[src/rtl/ooo_pkg.sv]
// ooo_pkg: shared definitions for the in-order dispatch slice.
//     - disp_state_e : dispatch FSM state encoding (IDLE / WAIT / HOLD)
//     - FU_CODE_W    : default width of funcUnitType (value = target RS index)
//     - CREDIT_W     : default width of a per-RS credit counter
package ooo_pkg;

    localparam int FU_CODE_W = 3;
    localparam int CREDIT_W  = 4;

    typedef enum logic [1:0] {
        ST_IDLE = 2'd0,
        ST_WAIT = 2'd1,
        ST_HOLD = 2'd2
    } disp_state_e;

endpackage

[src/rtl/rs_credit_counter.sv]
// rs_credit_counter: free-entry credit tracker for one reservation station.
// Starts at RS_DEPTH (RS empty). dec consumes a credit on dispatch, inc returns
// one when the RS frees an entry.
// Ports:
//     clock_i  in   clock
//     reset_i  in   async active-high reset, reloads RS_DEPTH
//     inc      in   credit return from the RS
//     dec      in   credit consumed by a dispatch
//     count    out  current credit count
//     nonzero  out  count != 0
module rs_credit_counter
    import ooo_pkg::*;
#(
    parameter int CREDIT_BITS = CREDIT_W,
    parameter int RS_DEPTH    = 8
) (
    input  logic                   clock_i,
    input  logic                   reset_i,
    input  logic                   inc,
    input  logic                   dec,
    output logic [CREDIT_BITS-1:0] count,
    output logic                   nonzero
);

    localparam logic [CREDIT_BITS-1:0] MAX_CREDIT = CREDIT_BITS'(RS_DEPTH);

    always_ff @(posedge clock_i or posedge reset_i) begin
        if (reset_i) begin
            count <= MAX_CREDIT;
        end else if (inc && dec) begin
            count <= count;
        end else if (dec) begin
            count <= count - 1'b1;
        end else if (inc && (count != MAX_CREDIT)) begin
            // A return at full credit is spurious and is dropped.
            count <= count + 1'b1;
        end
    end

    assign nonzero = (count != '0);

endmodule

[src/rtl/inorder_dispatch_ctrl.sv]
// inorder_dispatch_ctrl: dequeues the in-order instruction queue and routes each
// entry to the reservation station selected by its funcUnitType, stalling while
// the target RS has no free credit.
// Optional build macro: DISPATCH_PERF_EN enables the dispatch/stall perf counters;
// without it dispatchCount_o and stallCount_o are tied to 0.
// Ports:
//     clock_i, reset_i        clock, async active-high reset
//     queueEmpty_i            queue is empty
//     readEnable_o            1-cycle dequeue strobe
//     funcUnitType_i, majID_i queue output, valid the cycle after readEnable_o
//     flush_i                 drops any in-flight entry
//     creditReturn_i          per-RS one-entry-freed strobes
//     dispatchValid_o/RsSel/MajID  registered dispatch write to an RS
//     stall_o                 held entry waiting on a full RS
//     illegalFu_o             sticky: out-of-range funcUnitType seen
//     dispatchCount_o, stallCount_o  perf counters
module inorder_dispatch_ctrl
    import ooo_pkg::*;
#(
    parameter int funcUnitCodeSize        = FU_CODE_W,
    parameter int NUM_RS                  = 4,
    parameter int RS_DEPTH                = 8,
    parameter int CREDIT_BITS             = CREDIT_W,
    parameter int instructionCounterWidth = 64
) (
    input  logic                               clock_i,
    input  logic                               reset_i,
    input  logic                               queueEmpty_i,
    output logic                               readEnable_o,
    input  logic [funcUnitCodeSize-1:0]        funcUnitType_i,
    input  logic [instructionCounterWidth-1:0] majID_i,
    input  logic                               flush_i,
    input  logic [NUM_RS-1:0]                  creditReturn_i,
    output logic                               dispatchValid_o,
    output logic [NUM_RS-1:0]                  dispatchRsSel_o,
    output logic [instructionCounterWidth-1:0] dispatchMajID_o,
    output logic                               stall_o,
    output logic                               illegalFu_o,
    output logic [31:0]                        dispatchCount_o,
    output logic [31:0]                        stallCount_o
);

    disp_state_e state_q, state_d;

    logic [funcUnitCodeSize-1:0]        hold_fu_p1;
    logic [instructionCounterWidth-1:0] hold_maj_p1;

    logic [NUM_RS-1:0]      tgt_onehot;
    logic                   tgt_legal;
    logic [NUM_RS-1:0]      rs_nonzero;
    logic [NUM_RS-1:0]      rs_empty;
    logic [NUM_RS-1:0]      rs_dec;
    logic [CREDIT_BITS-1:0] rs_count [NUM_RS];
    logic                   credit_ok;
    logic                   credit_zero;

    logic read_en, latch_en, disp_go, stall, illegal_hit;

    logic                               disp_vld_p2;
    logic [NUM_RS-1:0]                  disp_sel_p2;
    logic [instructionCounterWidth-1:0] disp_maj_p2;
    logic                               illegal_q;

    // Target decode of the held entry
    always_comb begin
        tgt_onehot = '0;
        for (int n = 0; n < NUM_RS; n++) begin
            tgt_onehot[n] = (int'(hold_fu_p1) == n);
        end
    end

    assign tgt_legal = (int'(hold_fu_p1) < NUM_RS);
    // A return arriving this cycle can be spent immediately, even at zero credit.
    assign credit_ok   = |(tgt_onehot & (rs_nonzero | creditReturn_i));
    assign credit_zero = |(tgt_onehot & rs_empty & ~creditReturn_i);

    genvar n;
    generate
        for (n = 0; n < NUM_RS; n++) begin : g_rs
            rs_credit_counter #(
                .CREDIT_BITS (CREDIT_BITS),
                .RS_DEPTH    (RS_DEPTH)
            ) u_credit (
                .clock_i (clock_i),
                .reset_i (reset_i),
                .inc     (creditReturn_i[n]),
                .dec     (rs_dec[n]),
                .count   (rs_count[n]),
                .nonzero (rs_nonzero[n])
            );
            assign rs_empty[n] = (rs_count[n] == '0);
        end
    endgenerate

    assign rs_dec = disp_go ? tgt_onehot : '0;

    always_comb begin
        state_d     = state_q;
        read_en     = 1'b0;
        latch_en    = 1'b0;
        disp_go     = 1'b0;
        stall       = 1'b0;
        illegal_hit = 1'b0;
        case (state_q)
            ST_IDLE: begin
                if (!queueEmpty_i && !flush_i) begin
                    read_en = 1'b1;
                    state_d = ST_WAIT;
                end
            end
            ST_WAIT: begin
                if (flush_i) begin
                    state_d = ST_IDLE;
                end else begin
                    latch_en = 1'b1;
                    state_d  = ST_HOLD;
                end
            end
            ST_HOLD: begin
                if (flush_i) begin
                    state_d = ST_IDLE;
                end else if (!tgt_legal) begin
                    illegal_hit = 1'b1;
                    state_d     = ST_IDLE;
                end else if (credit_ok) begin
                    disp_go = 1'b1;
                    // Overlap the next dequeue with this dispatch.
                    if (!queueEmpty_i) begin
                        read_en = 1'b1;
                        state_d = ST_WAIT;
                    end else begin
                        state_d = ST_IDLE;
                    end
                end else begin
                    stall = credit_zero;
                end
            end
            default: state_d = ST_IDLE;
        endcase
    end

    assign readEnable_o = read_en;
    assign stall_o      = stall;

    // Stage p1: capture queue output while in WAIT
    always_ff @(posedge clock_i) begin
        if (latch_en) begin
            hold_fu_p1  <= funcUnitType_i;
            hold_maj_p1 <= majID_i;
        end
    end

    // Stage p2: registered dispatch write to the RS
    always_ff @(posedge clock_i or posedge reset_i) begin
        if (reset_i) begin
            state_q     <= ST_IDLE;
            disp_vld_p2 <= 1'b0;
            disp_sel_p2 <= '0;
            disp_maj_p2 <= '0;
            illegal_q   <= 1'b0;
        end else begin
            state_q     <= state_d;
            disp_vld_p2 <= disp_go;
            disp_sel_p2 <= disp_go ? tgt_onehot : '0;
            if (disp_go) begin
                disp_maj_p2 <= hold_maj_p1;
            end
            illegal_q   <= illegal_q | illegal_hit;
        end
    end

    assign dispatchValid_o = disp_vld_p2;
    assign dispatchRsSel_o = disp_sel_p2;
    assign dispatchMajID_o = disp_maj_p2;
    assign illegalFu_o     = illegal_q;

`ifdef DISPATCH_PERF_EN
    logic [31:0] disp_cnt_q, stall_cnt_q;

    // Counting the dispatch decision keeps the counter in step with dispatchValid_o.
    always_ff @(posedge clock_i or posedge reset_i) begin
        if (reset_i) begin
            disp_cnt_q  <= '0;
            stall_cnt_q <= '0;
        end else begin
            if (disp_go) disp_cnt_q  <= disp_cnt_q + 32'd1;
            if (stall)   stall_cnt_q <= stall_cnt_q + 32'd1;
        end
    end

    assign dispatchCount_o = disp_cnt_q;
    assign stallCount_o    = stall_cnt_q;
`else
    assign dispatchCount_o = '0;
    assign stallCount_o    = '0;
`endif

endmodule

[config.mk]
export PLATFORM = ihp-sg13g2
export DESIGN_NAME = inorder_dispatch_ctrl
export DESIGN_NICKNAME = d
export VERILOG_FILES = /design/src/rtl/ooo_pkg.sv /design/src/rtl/rs_credit_counter.sv /design/src/rtl/inorder_dispatch_ctrl.sv
export SDC_FILE = /design/constraint.sdc
export NUM_CORES = 1
export LEC_CHECK = 0
export ABC_AREA = 1
export BUFFER_PORTS_ARGS = -buffer_cell sg13g2_buf_2
export CAP_MARGIN = 20
export CORE_MARGIN = 22
export CORE_UTILIZATION = 42
export DETAILED_ROUTE_END_ITERATION = 6
export HOLD_SLACK_MARGIN = 0.08
export PLACE_DENSITY = 0.68
export SLEW_MARGIN = 40
export SYNTH_ARGS = -nofsm -noshare
export SYNTH_HDL_FRONTEND = slang
export SYNTH_SLANG_ARGS = --single-unit
[constraint.sdc]
create_clock -name clock_i -period 5.6 [get_ports clock_i]
set_clock_uncertainty 0.2 [all_clocks]
set_input_delay 0.56 -clock clock_i [delete_from_list [all_inputs] [get_ports clock_i]]
set_output_delay 0.56 -clock clock_i [all_outputs]
set_load 0.02 [all_outputs]
[ihp-sg13g2_excerpts/config.mk]
# From ihp-sg13g2/config.mk (excerpt)
# A value set with ?= is a default, which the design's own settings replace.
export DONT_USE_CELLS += \
sg13g2_lgcp_1 \
sg13g2_sighold \
sg13g2_slgcp_1 \
sg13g2_dfrbp_2
export IO_PLACER_V ?= Metal2
export IO_PLACER_H ?= Metal3
export CORE_MARGIN ?= 17.5
export PLACE_DENSITY ?= 0.65
export MIN_ROUTING_LAYER    ?= Metal2
export MAX_ROUTING_LAYER    ?= Metal5
[ihp-sg13g2_excerpts/tech.lef]
# From ihp-sg13g2/lef/sg13g2_tech.lef (excerpt)
LAYER Metal2
  TYPE ROUTING ;
  DIRECTION VERTICAL ;
  PITCH 0.48 ;
  WIDTH 0.20 ;
END Metal2
LAYER Metal3
  TYPE ROUTING ;
  DIRECTION HORIZONTAL ;
  PITCH 0.42 ;
  WIDTH 0.20 ;
END Metal3
LAYER Metal4
  TYPE ROUTING ;
  DIRECTION VERTICAL ;
  PITCH 0.48 ;
  WIDTH 0.20 ;
END Metal4
LAYER Metal5
  TYPE ROUTING ;
  DIRECTION HORIZONTAL ;
  PITCH 0.42 ;
  WIDTH 0.20 ;
END Metal5
# From ihp-sg13g2/lef/sg13g2_stdcell.lef (excerpt)
SITE CoreSite
  CLASS CORE ;
  SIZE 0.48 BY 3.78 ;
END CoreSite
[ihp-sg13g2_excerpts/setRC.tcl]
# From ihp-sg13g2/setRC.tcl (excerpt)
# kohm/um and pF/um, for estimates until the routed wires are extracted.
set_layer_rc -layer Metal2 -resistance 2.53519E-03 -capacitance 1.69121E-04
set_layer_rc -layer Metal3 -resistance 1.54329E-03 -capacitance 1.82832E-04
set_layer_rc -layer Metal4 -resistance 6.31424E-04 -capacitance 1.66454E-04
set_layer_rc -layer Metal5 -resistance 6.84051E-04 -capacitance 8.57431E-05
set_wire_rc -signal -resistance 2.07259E-03 -capacitance 1.73072E-04
set_wire_rc -clock -resistance 2.48603E-03 -capacitance 1.44812E-04
[ihp-sg13g2_excerpts/cells.lib]
/* Excerpt of the cell library that the flow read, with its values unchanged. Cells: for some kinds
   of gate, the type with the most instances after synthesis of run 1. Some cells of the worst setup
   path after synthesis of run 1 are included. Some of that path's arcs have their delay table, with
   only the index points near the path's slews and loads. The other tables are samples, cut to their
   first index points. Everything else is left out. */
/* ihp-sg13g2/lib/sg13g2_stdcell_typ_1p20V_25C.lib */
library (sg13g2_stdcell_typ_1p20V_25C) {
  delay_model : table_lookup;
  capacitive_load_unit (1,pf);
  leakage_power_unit : "1pW";
  time_unit : "1ns";
  voltage_unit : "1V";
  input_threshold_pct_fall : 50;
  input_threshold_pct_rise : 50;
  nom_temperature : 25;
  nom_voltage : 1.2;
  output_threshold_pct_fall : 50;
  output_threshold_pct_rise : 50;
  slew_lower_threshold_pct_fall : 20;
  slew_lower_threshold_pct_rise : 20;
  slew_upper_threshold_pct_fall : 80;
  slew_upper_threshold_pct_rise : 80;
  operating_conditions (sg13g2_stdcell_typ_1p20V_25C) {
    process : 1;
    temperature : 25;
    voltage : 1.2;
  }
  power_lut_template (POWER_7x7ds1) {
    variable_1 : input_transition_time;
    variable_2 : total_output_net_capacitance;
  }
  lu_table_template (TIMING_DELAY_7x7ds1) {
    variable_1 : input_net_transition;
    variable_2 : total_output_net_capacitance;
  }
  power_lut_template (passive_POWER_7x1ds1) {
    variable_1 : input_transition_time;
  }
  cell (sg13g2_a21oi_1) {
    area : 9.072;
    pin (Y) {
      direction : "output";
      function : "!((A1*A2)+B1)";
      timing () {
        related_pin : "A1";
        timing_sense : negative_unate;
        timing_type : combinational;
        cell_fall (TIMING_DELAY_7x7ds1) {
          index_1 ("0.0186, 0.0966, 0.174");
          index_2 ("0.001, 0.0234");
          values ( \
            "0.0394872, 0.134277", \
            "0.0686326, 0.176287", \
            "0.0868663, 0.213236" \
          );
        }
      }
    }
    pin (A1) {
      direction : "input";
      capacitance : 0.00301392;
      rise_capacitance : 0.00298592;
      fall_capacitance : 0.00304192;
    }
    pin (A2) {
      direction : "input";
      capacitance : 0.00304949;
      rise_capacitance : 0.00309582;
      fall_capacitance : 0.00300316;
    }
    pin (B1) {
      direction : "input";
      capacitance : 0.00287829;
      rise_capacitance : 0.0029488;
      fall_capacitance : 0.00280779;
    }
  }
  cell (sg13g2_buf_1) {
    area : 7.2576;
    cell_leakage_power : 110.317;
    pin (X) {
      direction : "output";
      function : "A";
    }
    pin (A) {
      direction : "input";
      capacitance : 0.00226339;
      rise_capacitance : 0.00229273;
      fall_capacitance : 0.00223405;
    }
  }
  cell (sg13g2_buf_2) {
    area : 9.072;
    pin (X) {
      direction : "output";
      function : "A";
      timing () {
        related_pin : "A";
        timing_sense : positive_unate;
        timing_type : combinational;
        cell_rise (TIMING_DELAY_7x7ds1) {
          index_1 ("0.0186, 0.0966");
          index_2 ("0.001, 0.0468, 0.078, 0.1296");
          values ( \
            "0.0560683, 0.126202, 0.169967, 0.241918", \
            "0.0935084, 0.164723, 0.20844, 0.280341" \
          );
        }
      }
    }
    pin (A) {
      direction : "input";
      capacitance : 0.00261926;
      rise_capacitance : 0.002663;
      fall_capacitance : 0.00257552;
    }
  }
  cell (sg13g2_dfrbpq_1) {
    area : 48.9888;
    cell_leakage_power : 510.516;
    pin (Q) {
      direction : "output";
      function : "IQ";
    }
    pin (CLK) {
      direction : "input";
      capacitance : 0.00276968;
      rise_capacitance : 0.00296935;
      fall_capacitance : 0.00253673;
      internal_power () {
        rise_power (passive_POWER_7x1ds1) {
          index_1 ("0.0186, 0.0966");
          values ( \
            "0.0110468, 0.0106605" \
          );
        }
      }
    }
    pin (D) {
      direction : "input";
      capacitance : 0.00141962;
      rise_capacitance : 0.00140953;
      fall_capacitance : 0.00142972;
    }
    pin (RESET_B) {
      direction : "input";
      capacitance : 0.00508666;
      rise_capacitance : 0.00509659;
      fall_capacitance : 0.00507838;
    }
    ff (IQ,IQN) {
      clear : "RESET_B'";
      clocked_on : "CLK";
      next_state : "D";
    }
  }
  cell (sg13g2_mux2_1) {
    area : 18.144;
    cell_leakage_power : 246.339;
    pin (X) {
      direction : "output";
      function : "(!S*A0)+(S*A1)";
      internal_power () {
        related_pin : "S";
        rise_power (POWER_7x7ds1) {
          index_1 ("0.0186, 0.0966, 0.174");
          index_2 ("0.001, 0.0234, 0.039");
          values ( \
            "0.00907677, 0.00945737, 0.00948487", \
            "0.00898543, 0.00934673, 0.00940513", \
            "0.00895423, 0.00924473, 0.00930633" \
          );
        }
      }
    }
    pin (A0) {
      direction : "input";
      capacitance : 0.00278055;
      rise_capacitance : 0.00282301;
      fall_capacitance : 0.00273808;
    }
    pin (A1) {
      direction : "input";
      capacitance : 0.00288461;
      rise_capacitance : 0.0029269;
      fall_capacitance : 0.00284232;
    }
    pin (S) {
      direction : "input";
      capacitance : 0.00505031;
      rise_capacitance : 0.00509659;
      fall_capacitance : 0.00500403;
    }
  }
  cell (sg13g2_nand2_1) {
    area : 7.2576;
    cell_leakage_power : 81.2456;
    pin (Y) {
      direction : "output";
      function : "!(A*B)";
    }
    pin (A) {
      direction : "input";
      capacitance : 0.00288593;
      rise_capacitance : 0.00292764;
      fall_capacitance : 0.00284422;
    }
    pin (B) {
      direction : "input";
      capacitance : 0.00297812;
      rise_capacitance : 0.00309603;
      fall_capacitance : 0.0028602;
    }
  }
  cell (sg13g2_nand2_2) {
    area : 10.8864;
    pin (Y) {
      direction : "output";
      function : "!(A*B)";
      timing () {
        related_pin : "A";
        timing_sense : negative_unate;
        timing_type : combinational;
        cell_rise (TIMING_DELAY_7x7ds1) {
          index_1 ("0.0186, 0.0966");
          index_2 ("0.001, 0.0468, 0.078");
          values ( \
            "0.0204448, 0.0866931, 0.130066", \
            "0.0389719, 0.129352, 0.17423" \
          );
        }
      }
    }
    pin (A) {
      direction : "input";
      capacitance : 0.00559162;
      rise_capacitance : 0.00568422;
      fall_capacitance : 0.00549903;
    }
    pin (B) {
      direction : "input";
      capacitance : 0.00571313;
      rise_capacitance : 0.00595231;
      fall_capacitance : 0.00547395;
    }
  }
  cell (sg13g2_nor2_1) {
    area : 7.2576;
    pin (Y) {
      direction : "output";
      function : "!(A+B)";
      timing () {
        related_pin : "A";
        timing_sense : negative_unate;
        timing_type : combinational;
        cell_rise (TIMING_DELAY_7x7ds1) {
          index_1 ("0.0186, 0.0966");
          index_2 ("0.001, 0.0234, 0.039");
          values ( \
            "0.0419479, 0.172917, 0.262696", \
            "0.0656106, 0.20404, 0.294121" \
          );
        }
      }
    }
    pin (A) {
      direction : "input";
      capacitance : 0.00304068;
      rise_capacitance : 0.00301218;
      fall_capacitance : 0.00306918;
    }
    pin (B) {
      direction : "input";
      capacitance : 0.00291906;
      rise_capacitance : 0.00299277;
      fall_capacitance : 0.00284534;
    }
  }
  cell (sg13g2_nor2b_1) {
    area : 9.072;
    pin (Y) {
      direction : "output";
      function : "!(A+!B_N)";
      timing () {
        related_pin : "A";
        timing_sense : negative_unate;
        timing_type : combinational;
        cell_fall (TIMING_DELAY_7x7ds1) {
          index_1 ("0.0186, 0.0966");
          index_2 ("0.001, 0.0234");
          values ( \
            "0.0218649, 0.0737125", \
            "0.0430792, 0.119788" \
          );
        }
      }
    }
    pin (A) {
      direction : "input";
      capacitance : 0.00292348;
      rise_capacitance : 0.00299738;
      fall_capacitance : 0.00284958;
    }
    pin (B_N) {
      direction : "input";
      capacitance : 0.00226593;
      rise_capacitance : 0.00229613;
      fall_capacitance : 0.00223574;
    }
  }
}
# [Yosys cells after proc, flatten, opt, wreduce, memory -nomap -nowiden]
# Index checks and enable logic that the tools add are counted.
[word_totals] ff_bits=155 input_bits=75 out_inout_bits=136 elab_cells=108
[classes] add_sub_neg=8 n_lt_le_gt_ge=1 eq_ne=11 n_mux=35 bitwise=10 reduce_logical=32
[op_table] operator="$mux W4" n=9
[op_table] operator="$ne A4 B4 Y1 const B" n=5
[op_table] operator="$mux W1" n=19
[op_table] operator="$add A4 B1 Y4 const B" n=4
[op_table] operator="$logic_not A4 Y1" n=4
[op_table] operator="$reduce_bool A4 Y1" n=4
[op_table] operator="$sub A4 B1 Y4 const B" n=4
[op_table] operator="$and A4 B4 Y4" n=3
[op_table] operator="$mux W2" n=5
[op_table] operator="$reduce_and A2 Y1" n=5
[op_table] operator="$logic_and A1 B1 Y1" n=9
[op_table] operator="$reduce_bool A2 Y1" n=4
[op_table] operator="$reduce_or A4 Y1" n=2
[op_table] operator="$eq A3 B3 Y1 const B" n=2
[op_table] operator="$pmux W2 S3" n=1
[op_table] operator="$not A1 Y1" n=4
[op_table] operator="$not A4 Y4" n=1
[op_table] operator="$or A4 B4 Y4" n=1
[op_table] operator="$eq A3 B2 Y1 const B" n=1
[op_table] operator="$logic_not A3 Y1" n=1
[op_table] operator="$lt A3 B3 Y1 const B" n=1
[op_table] operator="$eq A2 B1 Y1 const B" n=1
[op_table] operator="$eq A2 B2 Y1 const B" n=1
[op_table] operator="$logic_not A1 Y1" n=2
[op_table] operator="other kinds (4)" n=4

# [Logic depth before layout (Yosys ltp)]
# Gate-level depths: netlist of run 1.
[logic_depth] depth_word=12 depth_mapped=15 mapped_depth_nobuf=14

# [Cells and area by module]
# Synthesis of run 1 repeated with hierarchy kept, for this count alone.
[hier_totals] cells_unflattened=698 hier_area_um2=12916.7
[by_module_without_submodules] module="inorder_dispatch_ctrl" n_inst=1 cells_each=562 area_per_inst_um2=10978.9 seq_area_each_um2=6809.4
[by_module_without_submodules] module="rs_credit_counter" n_inst=4 cells_each=34 area_per_inst_um2=484.4 seq_area_each_um2=196.0

# [Least setup slack after synthesis of run 1]
# No wires, ideal clock.
[synth_timing] path_type="input port to output port" start="input port creditReturn_i[1]" end="output port readEnable_o" t_arrival_ns=1.535 required_time_ns=4.840 path_slack_ns=3.305 stages=10 path_buffers=3 cell_sequence="nor2_1 -> nor2b_1 -> nor2b_1 -> nor2_1 -> nand2_2 -> nand2_2 -> buf_8 -> buf_2 -> buf_1 -> a21oi_1"
[synth_between] elab_chain_len=7
[synth_rtl] element="start: declaration" line="inorder_dispatch_ctrl.sv:33" rtl="input logic [NUM_RS-1:0] creditReturn_i,"
[synth_rtl] element="$or A4 B4 Y4" line="inorder_dispatch_ctrl.sv:74" rtl="assign credit_ok = |(tgt_onehot & (rs_nonzero | creditReturn_i));"
[synth_rtl] element="$and A4 B4 Y4" line="inorder_dispatch_ctrl.sv:74"
[synth_rtl] element="$reduce_or A4 Y1" line="inorder_dispatch_ctrl.sv:74"
[synth_rtl] element="$mux W1" line="inorder_dispatch_ctrl.sv:125" rtl="end else if (credit_ok) begin"
[synth_rtl] element="$mux W1" line="inorder_dispatch_ctrl.sv:122" rtl="end else if (!tgt_legal) begin"
[synth_rtl] element="$mux W1" line="inorder_dispatch_ctrl.sv:120" rtl="if (flush_i) begin"
[synth_rtl] element="$pmux W1 S2" line="inorder_dispatch_ctrl.sv:104" rtl="case (state_q)"
[synth_rtl] element="end: declaration" line="inorder_dispatch_ctrl.sv:29" rtl="output logic readEnable_o,"
# Every way passes these cells.

# [Final worst setup path of run 1]
[layout_timing] start="input port creditReturn_i[0]" end="register disp_maj_p2[43], in the netlist dispatchMajID_o[43]"
[layout_between] elab_chain_len=7
[layout_rtl] element="$or A4 B4 Y4" line="inorder_dispatch_ctrl.sv:74"
[layout_rtl] element="$and A4 B4 Y4" line="inorder_dispatch_ctrl.sv:74"
[layout_rtl] element="$reduce_or A4 Y1" line="inorder_dispatch_ctrl.sv:74"
[layout_rtl] element="$mux W1" line="inorder_dispatch_ctrl.sv:125"
[layout_rtl] element="$mux W1" line="inorder_dispatch_ctrl.sv:122"
[layout_rtl] element="$mux W1" line="inorder_dispatch_ctrl.sv:120"
[layout_rtl] element="$mux W1" line="inorder_dispatch_ctrl.sv:104"
[layout_rtl] element="end signal: assignment" line="inorder_dispatch_ctrl.sv:166" rtl="disp_maj_p2 <= hold_maj_p1;"
[layout_rtl] element="end: declaration" line="inorder_dispatch_ctrl.sv:61" rtl="logic [instructionCounterWidth-1:0] disp_maj_p2;"
# Every way passes these cells.
# A chain may end at the register's enable or synchronous reset.

# [Cells and area after synthesis of run 1, for the excerpt's cell types]
[synth_cells_by_type] cell="dfrbpq_1" n=155 total_area_um2=7593.3
[synth_cells_by_type] cell="buf_1" n=83 total_area_um2=602.4
[synth_cells_by_type] cell="mux2_1" n=82 total_area_um2=1487.8
[synth_cells_by_type] cell="nand2_1" n=53 total_area_um2=384.7
[synth_cells_by_type] cell="nor2_1" n=42 total_area_um2=304.8
[synth_cells_by_type] cell="a21oi_1" n=40 total_area_um2=362.9
[synth_cells_by_type] cell="buf_2" n=4 total_area_um2=36.3
[synth_cells_by_type] cell="nor2b_1" n=4 total_area_um2=36.3
[synth_cells_by_type] cell="nand2_2" n=2 total_area_um2=21.8
[synth_cells_by_type] cell="types not in the excerpt (17)" n=142 total_area_um2=1261.0
[synth_cells_by_type] cell="total" n=607 total_area_um2=12091.2

# [Worst setup path after synthesis of run 1, arc by arc]
# No wires, ideal clock.
[synth_launch] path_type="input port to output port" input_arrival_ns=0.5600
[synth_path_arcs] cell="nor2_1" pins="A to Y" edges="fall to rise" input_transition_ns=0.0000 load_pF=0.0023 cell_delay_ns=0.0438 t_out_ns=0.6038
[synth_path_arcs] cell="nor2b_1" pins="B_N to Y" edges="rise to rise" input_transition_ns=0.0428 load_pF=0.0030 cell_delay_ns=0.0940 t_out_ns=0.6978
[synth_path_arcs] cell="nor2b_1" pins="A to Y" edges="rise to fall" input_transition_ns=0.0472 load_pF=0.0031 cell_delay_ns=0.0353 t_out_ns=0.7331
[synth_path_arcs] cell="nor2_1" pins="A to Y" edges="fall to rise" input_transition_ns=0.0245 load_pF=0.0060 cell_delay_ns=0.0728 t_out_ns=0.8059
[synth_path_arcs] cell="nand2_2" pins="B to Y" edges="rise to fall" input_transition_ns=0.0726 load_pF=0.0229 cell_delay_ns=0.1019 t_out_ns=0.9078
[synth_path_arcs] cell="nand2_2" pins="A to Y" edges="fall to rise" input_transition_ns=0.0852 load_pF=0.0087 cell_delay_ns=0.0509 t_out_ns=0.9587
[synth_path_arcs] cell="buf_8" pins="A to X" edges="rise to rise" input_transition_ns=0.0406 load_pF=0.0301 cell_delay_ns=0.0780 t_out_ns=1.0367
[synth_path_arcs] cell="buf_2" pins="A to X" edges="rise to rise" input_transition_ns=0.0294 load_pF=0.0482 cell_delay_ns=0.1334 t_out_ns=1.1701
[synth_path_arcs] cell="buf_1" pins="A to X" edges="rise to rise" input_transition_ns=0.1069 load_pF=0.0342 cell_delay_ns=0.1823 t_out_ns=1.3524
[synth_path_arcs] cell="a21oi_1" pins="A1 to Y" edges="rise to fall" input_transition_ns=0.1475 load_pF=0.0200 cell_delay_ns=0.1824 t_out_ns=1.5348
[synth_path_end] t_arrival_ns=1.5348 required_time_ns=4.8400 path_slack_ns=3.3052

==> results.tsv, run 1 <==
metric	value	unit
hold_depth	2	
grt_max_degree	17	
cp_max_fo	8	
synth-seq-cells	155	
finalSetupTns	0	ns
top_layer_used	Metal4	
antenna_found_initial	0	
tightest_slew	0.370	ns
synthToLayoutAreaGrowth	28.3	%
fin_crit_sh	38.4	%
rows	44	
synth_top_area_cell	dfrbpq_1	
crit_start	creditReturn_i[0]	
rsz0062_at_grt	false	
gp_congestion	0.563	
period_minus_slack	2.15	ns
hp-start	dispatchMajID_o[58]	
cts-resized-gates	0	
ys.warnings.count	1	
wl_metal2	11.7	mm
grt_pass1_wl	33.3	mm
netlist_instances	607	
wl_metal4	143	um
start_util	42.9	%
worstSetupPathType	in2reg	
r2r_end	dispatchMajID_o[43]	
relSlewSlack	85.2	%
cts-root-buf	buf_8	
cts.htree.levels	5	
ant_nets	0	
slew_violations	0	
syn_area	12100	um^2
ioPinCount	211	
dieArea	45700	um^2
via_per_inst	4.84	
setup_violations	0	
max_freq	465	MHz
power.leakage	905	nW
grt_pass1_vias	4786	
dr_wl_metal3	10.6	mm
hold_class	reg2reg	
coreArea	28200	um^2
final_hold_viol_count	0	
synth_seq_area_share	62.8	%
cts_tree	built	
die_h	214	um
antenna_cells	0	
hold_buffers	0	
clk_pin_slew_worst_paths	0.02	ns
drc	0	
violations	fanout limit	
dp_hpwl	18.1	mm
track_usage	6.60	%
peakVddDrop	0.00320	V
postCtsSetupRepairBufs	0	
final_common_cell	dfrbpq_1	
syn_area_per_cell	19.9	um^2
synth_top_area_share	62.8	%
drt_wl_total	22.5	mm
taps	0	
reg2reg_from	g_rs[1].u_credit.count[1]	
drv_fanout	1	
status	finished, violations left	
clock_sinks	155	
grt-ovfl-total	0	
num_vias	4302	
layout-drive-gt1-share	23.1	%
avgRoutedWirePerCell	25.3	um
insertion_delay	0.37	ns
layout.nets	961	
r2r_slack	3.46	ns
cts_max_path_buffers	3	
die_w	214	um
cp-start-kind	input port	
numCtsBuffers	49	
synthTopCellsByArea	dfrbpq_1 (63%), mux2_1 (12%), buf_1 (5.0%)	
port_buffers	146	
arrival	2.18	ns
dr.pass1.iters	4	
cp-end-kind	flip-flop	
layout_common_cells	dfrbpq_1 (155), buf_2 (146), mux2_1 (82)	
power.density	268	nW/um^2
reg2reg_depth	14	
cp_data_required_time	5.63	ns
power	0.00416	W
ys_types	26	
drv_cap	0	
min_to	dispatchMajID_o[58]	
drtIter0Drc	143	
[critical path, cell delays in order]
cell,delay (ns)
buf_2,0.07
nor3_1,0.10
a21oi_1,0.09
nor2_1,0.10
nand2_2,0.14
nand2_2,0.07
buf_1,0.16
buf_1,0.21
buf_1,0.20
buf_1,0.19
buf_1,0.18
nand2_1,0.08
o21ai_1,0.04
[cell usage after synthesis, drive strengths merged]
cell type  count
nor3           5
xnor2         14
a21o           1
tiehi          1
mux2          82
nor2b          4
tielo          1
nand3         28
nor2          43
dfrbpq       155
nand3b         1
o21ai         26
nand2b         8
nand2         55
inv           51
a21oi         40
buf           88
nand4          1
xor2           3
[how the worst max path moves through the flow]
stage	endpoint	cells after the start	slack, ns
detailed placement	dispatchMajID_o[60]	13	3.09
global placement	dispatchMajID_o[41]	14	3.13
CTS	dispatchMajID_o[60]	14	3.45
finish	dispatchMajID_o[43]	13	3.45
floorplan	dispatchMajID_o[0]	1	3.11
global route	dispatchMajID_o[41]	14	3.19
[per-layer routing]
layer / GRT usage, % / vias up
Metal3: 11.5 / 15
Metal4: 0.0688 / 0
Metal2: 15.2 / 1819
Metal1: - / 2468
Metal5: 0 / -
[layout make-up]
type | count | area (um^2)
tie cells | 131 | 951
multi-input cells | 311 | 3530
clock buffers | 49 | 1500
fillers | 1504 | 12700
repair buffers | 187 | 1620
clock inverters | 5 | 27.2
flip-flops and latches | 155 | 7590
inverters | 51 | 294
[through the flow]
step	worst slack, ns	instances	hold WS (ns)	util [%]	area [um^2]
after floorplan	3.11	736	0.0603	-	13000
after global placement	3.13	835	0.0760	49.6	14000
after detailed placement	3.09	835	0.0779	49.6	14000
after CTS	3.45	889	0.0881	55.1	15500
after global routing	3.19	889	0.0971	55.1	15500
final	3.45	889	0.0840	55.1	15500
[cells by family (layout without fill, tap and decap cells)]
| kind of cell | Yosys count | in the layout | share of synthesized area (%) |
|---|---|---|---|
| other | 2 | 131 | 0.120 |
| AO/OA/AOI/OAI | 67 | 67 | 5.06 |
| buffers and inverters | 139 | 292 | 7.91 |
| multiplexers | 82 | 82 | 12.3 |
| XOR/XNOR | 17 | 17 | 2.04 |
| flip-flops | 155 | 155 | 62.8 |
| AND/OR/NAND/NOR | 145 | 145 | 9.77 |
[flip-flops by register name (all words and copies together) (netlist names)]
name                 flops
dispatchMajID_o         64
dispatchRsSel_o          4
dispatchValid_o          1
g_rs.u_credit.count     16
hold_fu_p1               3
hold_maj_p1             64
illegalFu_o              1
state_q                  2
[report_power, final]
| group | internal, W | switching, W |
|---|---|---|
| Sequential | 0.00205 | 0.000145 |
| Clock | 0.000848 | 0.000369 |
| Combinational | 0.000343 | 0.000398 |
| Total | 0.00324 | 0.000912 |
(Power assumes the default switching activity.)
==> run 2: changes to the inputs <==
- ABC_AREA: 1 -> 0
- PLACE_DENSITY: 0.68 -> 0.7
- clock period: 5.6 -> 1.8 ns (I/O delays scaled with it)
==> results.tsv, run 2 <==
metric	value	unit	change
synthSimpleGateAreaFrac	5.83	%	was 9.77%
power.density	779	nW/um^2	was 268 nW/um^2
synth_seq_area_share	62.9	%	was 62.8%
combPwrFrac	18.0	%	was 17.8%
yosysMostFrequentCell	dfrbpq_1		unchanged
start_util	42.8	%	was 42.9%
die_h	214	um	about the same
grt_pass1_wl	37.2	mm	was 33.3 mm
max_freq	562	MHz	
relSlewSlack	88.9	%	was 85.2%
cp_max_fo	4		was 8
numCtsBuffers	49		unchanged
drv_cap	0		unchanged
cts.htree.levels	5		unchanged
power	0.0131	W	was 0.00416 W
clock_sinks	155		unchanged
num_vias	4511		was 4302
period_minus_slack	1.78	ns	
cts_tree	built		unchanged
synthFlopType	dfrbpq_1		unchanged
synth_top_area_share	62.9	%	was 62.8%
peakVddDrop	0.00760	V	was 0.00320 V
status	finished, violations left		unchanged
dieArea	45600	um^2	was 45700 um^2
power.leakage	864	nW	was 905 nW
avgRoutedWirePerCell	28.7	um	was 25.3 um
cp-start-kind	input port		unchanged
final_common_cell	buf_2		was dfrbpq_1
cp_data_required_time	1.42	ns	was 5.63 ns
switching_share	21.4	%	was 21.9%
layout_common_cells	buf_2 (155), dfrbpq_1 (147), mux2_1 (132)		was dfrbpq_1 (155), buf_2 (146), mux2_1 (82)
dpl-instance-area	13800	um^2	was 14000 um^2
clk_pin_slew_worst_paths	0.03	ns	was 0.02 ns
via_per_inst	5.16		was 4.84
layout.nets	946		was 961
synthTopCellsByArea	dfrbpq_1 (63%), mux2_1 (20%), buf_1 (4.4%)		was dfrbpq_1 (63%), mux2_1 (12%), buf_1 (5.0%)
drt_wl_total	25.1	mm	was 22.5 mm
finalInstanceArea	16800	um^2	was 15500 um^2
cp-end-kind	primary output		was flip-flop
p_seq_share	53.1	%	was 52.9%
cts_max_path_buffers	3		unchanged
r2r_slack	0.09	ns	was 3.46 ns
fin_crit_sh	98.8	%	
placed_cells	724		was 835
synth_top_area_cell	dfrbpq_1		unchanged
synthToLayoutAreaGrowth	39.0	%	was 28.3%
netSwitchingPower	0.00280	W	was 0.000912 W
drv_fanout	1		unchanged
synthMuxAreaShare	19.8	%	was 12.3%
rows	44		unchanged
drc	0		unchanged
slew_violations	0		unchanged
gp_congestion	0.596		was 0.563
nFillCells	1354		was 1504
hold_class	reg2reg		unchanged
taps	0		unchanged
die_w	214	um	about the same
synth_compound_area_share	2.04	%	was 5.06%
multi_input_area	3550	um^2	was 3530 um^2
insertion_delay	0.37	ns	about the same
ys.warnings.count	1		unchanged
track_usage	7.32	%	was 6.60%
dr.pass1.iters	4		unchanged
synth_comb_area_leader	multiplexers		unchanged
final_hold_viol_count	0		unchanged
layout-drive-gt1-share	25.5	%	was 23.1%
synth_commonest_cells	dfrbpq_1 (155), mux2_1 (132), buf_1 (73), inv_1 (10), nor2_1 (10)		was dfrbpq_1 (155), buf_1 (83), mux2_1 (82), nand2_1 (53), inv_1 (48)
synth-seq-cells	155		unchanged
antenna_cells	0		unchanged
netlist_instances	493		was 607
ant_nets	0		unchanged
seq_area	7610	um^2	was 7590 um^2
grt_pass1_vias	5049		was 4786
coreArea	28200	um^2	unchanged
hold_ws	0.0970	ns	was 0.0840 ns
rsz0062_at_grt	true		was false
setup_violations	0		unchanged
ioPinCount	211		unchanged
postLayoutCoreUtil	59.6	%	was 55.1%
p_int	0.0103	W	was 0.00324 W
arrival	1.40	ns	was 2.18 ns
port_buffers	146		unchanged
dp_hpwl	18.6	mm	was 18.1 mm
violations	fanout limit		unchanged
ys_types	33		was 26
drtIter0Drc	180		was 143
final_cells	874		was 889
syn_area	12100	um^2	about the same
worstSetupPathType	in2out		was in2reg
tightest_slew	0.277	ns	was 0.370 ns
cts-root-buf	buf_8		unchanged
synth_xor_area_share	1.56	%	was 2.04%
grt_max_degree	17		unchanged
grt-ovfl-total	0		unchanged
syn_area_per_cell	24.5	um^2	was 19.9 um^2
clkPwrFrac	29.0	%	was 29.3%
antenna_found_initial	0		unchanged
[run 2: cell types whose count changed after synthesis, moves of 20 or more]
cell / delta
a21oi_1: -31
inv_1: -38
mux2_1: +50
nand2_1: -47
nand3_1: -21
nor2_1: -32
o21ai_1: -20
[run 2: worst paths after layout]
check | from | to | cells after the start
max reg2reg | g_rs[0].u_credit.count[1] | g_rs[0].u_credit.count[1] | 12
min in group asynchronous | reset_i | illegalFu_o | 3
min | g_rs[2].u_credit.count[3] | g_rs[2].u_credit.count[3] | 1
max in group asynchronous | reset_i | dispatchMajID_o[27] | 5
min reg2reg | g_rs[2].u_credit.count[3] | g_rs[2].u_credit.count[3] | 1
max | creditReturn_i[3] | readEnable_o | 8
[run 2: through the flow]
step           setup WS, ns  TNS, ns
3_5_place_dp         0.0554        0
3_3_place_gp          0.114        0
4_1_cts            0.000308        0
6_report             0.0212        0
2_1_floorplan         0.400        0
5_1_grt             -0.0580  -0.0995
[run 2: area by class of cell]
class | count | share of cell area (%)
repair buffers | 284 | 18.4
tie cells | 131 | 5.66
clock inverters | 5 | 0.162
inverters | 10 | 0.335
multi-input cells | 240 | 21.2
clock buffers | 49 | 8.96
flip-flops and latches | 155 | 45.3
[run 2: routing by layer]
layer   wire, um  GRT usage [%]  vias to the layer above
Metal1         -              -                     2402
Metal2     14200           18.6                     2053
Metal3     10600           11.3                       56
Metal4       297          0.157                        0
Metal5         0              0                        -
[run 2: kinds of logic (layout without fill, tap and decap cells)]
group	Yosys count	count (layout)
buffers and inverters	96	348
AOI/OAI and AO/OA	25	25
muxes	132	132
other	2	131
and+or+nand+nor	70	70
DFF	155	155
xor gates and xnor gates	13	13
[run 2: repair_timing]
action / in CTS / in global routing
hold buffers: 76 / 1
endpoints found under the setup margin: 2 / 46
pin swaps: 3 / 11
setup buffers: 3 / 19
resized for setup: 1 / 19
hold endpoints to repair: 96 / 1
[run 2: critical path, cell delays in order]
cell           delay [ns]
dlygate4sd3_1        0.37
buf_2                0.10
nor3_2               0.13
nand3_1              0.11
a22oi_1              0.16
o21ai_1              0.15
and2_1               0.11
buf_8                0.08
[run 2: power by group through the flow]
stage	Clock [W]	Combinational, W	Sequential [W]
6_report	0.00379	0.00235	0.00694
5_1_grt	0.00400	0.00255	0.00706
4_1_cts	0.00384	0.00227	0.00695
3_5_place_dp	0	0.00216	0.00697
3_3_place_gp	0	0.00210	0.00693
2_1_floorplan	0	0.00105	0.00717
==> run 3: changes to the inputs <==
- CORE_UTILIZATION: 42 -> 47
- PLACE_DENSITY: 0.7 -> 0.78
- SLEW_MARGIN: 40 -> 20
==> results.tsv, run 3 (synthesis results as in run 2) <==
metric	value	unit	change
status	finished, violations left		unchanged
violations	fanout limit		unchanged
cts_tree	built		unchanged
grt-ovfl-total	0		unchanged
crit_start	creditReturn_i[2]		was creditReturn_i[3]
cp-end-kind	primary output		unchanged
worstSetupPathType	in2out		unchanged
cts-root-buf	buf_8		unchanged
final_hold_viol_count	0		unchanged
max_freq	568	MHz	was 562 MHz
start_util	47.6	%	was 42.8%
track_usage	8.12	%	was 7.32%
dp_hpwl	18.6	mm	about the same
final_common_cell	buf_2		unchanged
crit_family	buffers and inverters		unchanged
hp-start	illegalFu_o		was g_rs[2].u_credit.count[3]
grt_pass1_vias	5041		was 5049
clk_pin_slew_worst_paths	0.02	ns	was 0.03 ns
hold_class	reg2reg		unchanged
layout.nets	937		was 946
crit_chain	dlygate4sd3_1, buf_2, nor4_2, a21oi_1, a22oi_1, o21ai_1, and2_1, buf_8		was dlygate4sd3_1, buf_2, nor3_2, nand3_1, a22oi_1, o21ai_1, and2_1, buf_8
layout_common_cells	buf_2 (154), dfrbpq_1 (149), mux2_1 (132)		was buf_2 (155), dfrbpq_1 (147), mux2_1 (132)
dieArea	41700	um^2	was 45600 um^2
reg2reg_depth	9		was 12
antenna_found_initial	0		unchanged
hold_ws	0.0892	ns	was 0.0970 ns
taps	0		unchanged
tightest_slew	0.252	ns	was 0.277 ns
gp_congestion	0.611		was 0.596
drtIter0Drc	230		was 180
grt_pass1_wl	37.8	mm	was 37.2 mm
hold_depth	1		unchanged
ioPinCount	211		unchanged
pre_cts_slack	0.0793	ns	was 0.0554 ns
drt_wl_total	25.4	mm	was 25.1 mm
num_vias	4547		was 4511
power.leakage	697	nW	was 864 nW
r2r_slack	0.15	ns	was 0.09 ns
synthToLayoutAreaGrowth	38.3	%	was 39.0%
peakVddDrop	0.00657	V	was 0.00760 V
via_per_inst	5.26		was 5.16
layout-drive-gt1-share	25.5	%	about the same
drv_fanout	1		unchanged
finalInstanceArea	16700	um^2	was 16800 um^2
fin_crit_sh	97.8	%	was 98.8%
power.density	782	nW/um^2	was 779 nW/um^2
grt_max_degree	17		unchanged
placed_cells	726		was 724
period_minus_slack	1.76	ns	was 1.78 ns
drv_cap	0		unchanged
rows	42		was 44
crit_buf_inv	3		unchanged
die_h	204	um	was 214 um
die_w	204	um	was 214 um
avgRoutedWirePerCell	29.3	um	was 28.7 um
cp_data_required_time	1.42	ns	about the same
rsz0062_at_grt	true		unchanged
dpl-instance-area	13800	um^2	about the same
cts.htree.levels	5		unchanged
slowest_delay	0.36	ns	was 0.37 ns
reg2reg_from	hold_fu_p1[0]		was g_rs[0].u_credit.count[1]
port_buffers	146		unchanged
numCtsBuffers	49		unchanged
insertion_delay	0.37	ns	about the same
cp-start-kind	input port		unchanged
cts_max_path_buffers	3		unchanged
relSlewSlack	90.0	%	was 88.9%
final_cells	865		was 874
drc	0		unchanged
r2r_end	dispatchMajID_o[5]		was g_rs[0].u_credit.count[1]
cp_max_fo	5		was 4
slew_violations	0		unchanged
finalSetupTns	0	ns	unchanged
coreArea	25400	um^2	was 28200 um^2
antenna_cells	0		unchanged
arrival	1.38	ns	was 1.40 ns
dr.pass1.iters	5		was 4
slowest_stage	dlygate4sd3_1		unchanged
min_to	illegalFu_o		was g_rs[2].u_credit.count[3]
ant_nets	0		unchanged
layout_setup_ws	0.0404	ns	was 0.0212 ns
setup_violations	0		unchanged
clock_sinks	155		unchanged
==> run 3: routing by layer <==
layer   wire length, um  vias to the layer above  share of wire (%)  GRT usage (%)
Metal2            14500                     2098                 57           21.5
Metal5                1                        -             0.0039              0
Metal1                -                     2389                  -              -
Metal3            10400                       58                 41           12.0
Metal4              409                        2                1.6         0.0851
==> run 3: power breakdown <==
group / switching, W / total [W] / internal (W)
clock network: 0.00115 / 0.00379 / 0.00264
logic: 0.00111 / 0.00232 / 0.00120
registers: 0.000551 / 0.00695 / 0.00640
==> run 3: timing repair <==
item                       in CTS  in global routing
hold buffers                   76                  0
hold endpoints to repair      100                  0
setup endpoints to repair       1                 41
gates resized for setup         1                 16
setup buffers                   1                 10
pin swaps                       1                  8
==> run 3: stage by stage <==
step / utilization [%] / total power [W]
finish: 65.8 / 0.0131
global route: 65.8 / 0.0136
CTS: 65.4 / 0.0131
detailed placement: 54.4 / 0.00914
global placement: 54.4 / 0.00903
floorplan: - / 0.00823
==> run 3: final cells by class <==
type,count,area (um^2)
clock inverter,5,27.2
sequential,155,7600
fill,1111,8680
tie,131,951
inverter,10,58.1
timing repair buffer,275,3010
multi-input combinational,240,3550
clock buffer,49,1500
==> run 3: worst max-delay path by stage <==
stage	cells after the start	slack (ns)	endpoint
6_report	8	0.04	readEnable_o
2_1_floorplan	8	0.40	dispatchMajID_o[10]
3_3_place_gp	8	0.11	dispatchMajID_o[4]
3_5_place_dp	8	0.08	dispatchMajID_o[5]
4_1_cts	9	0.02	dispatchMajID_o[5]
5_1_grt	6	-0.04	readEnable_o
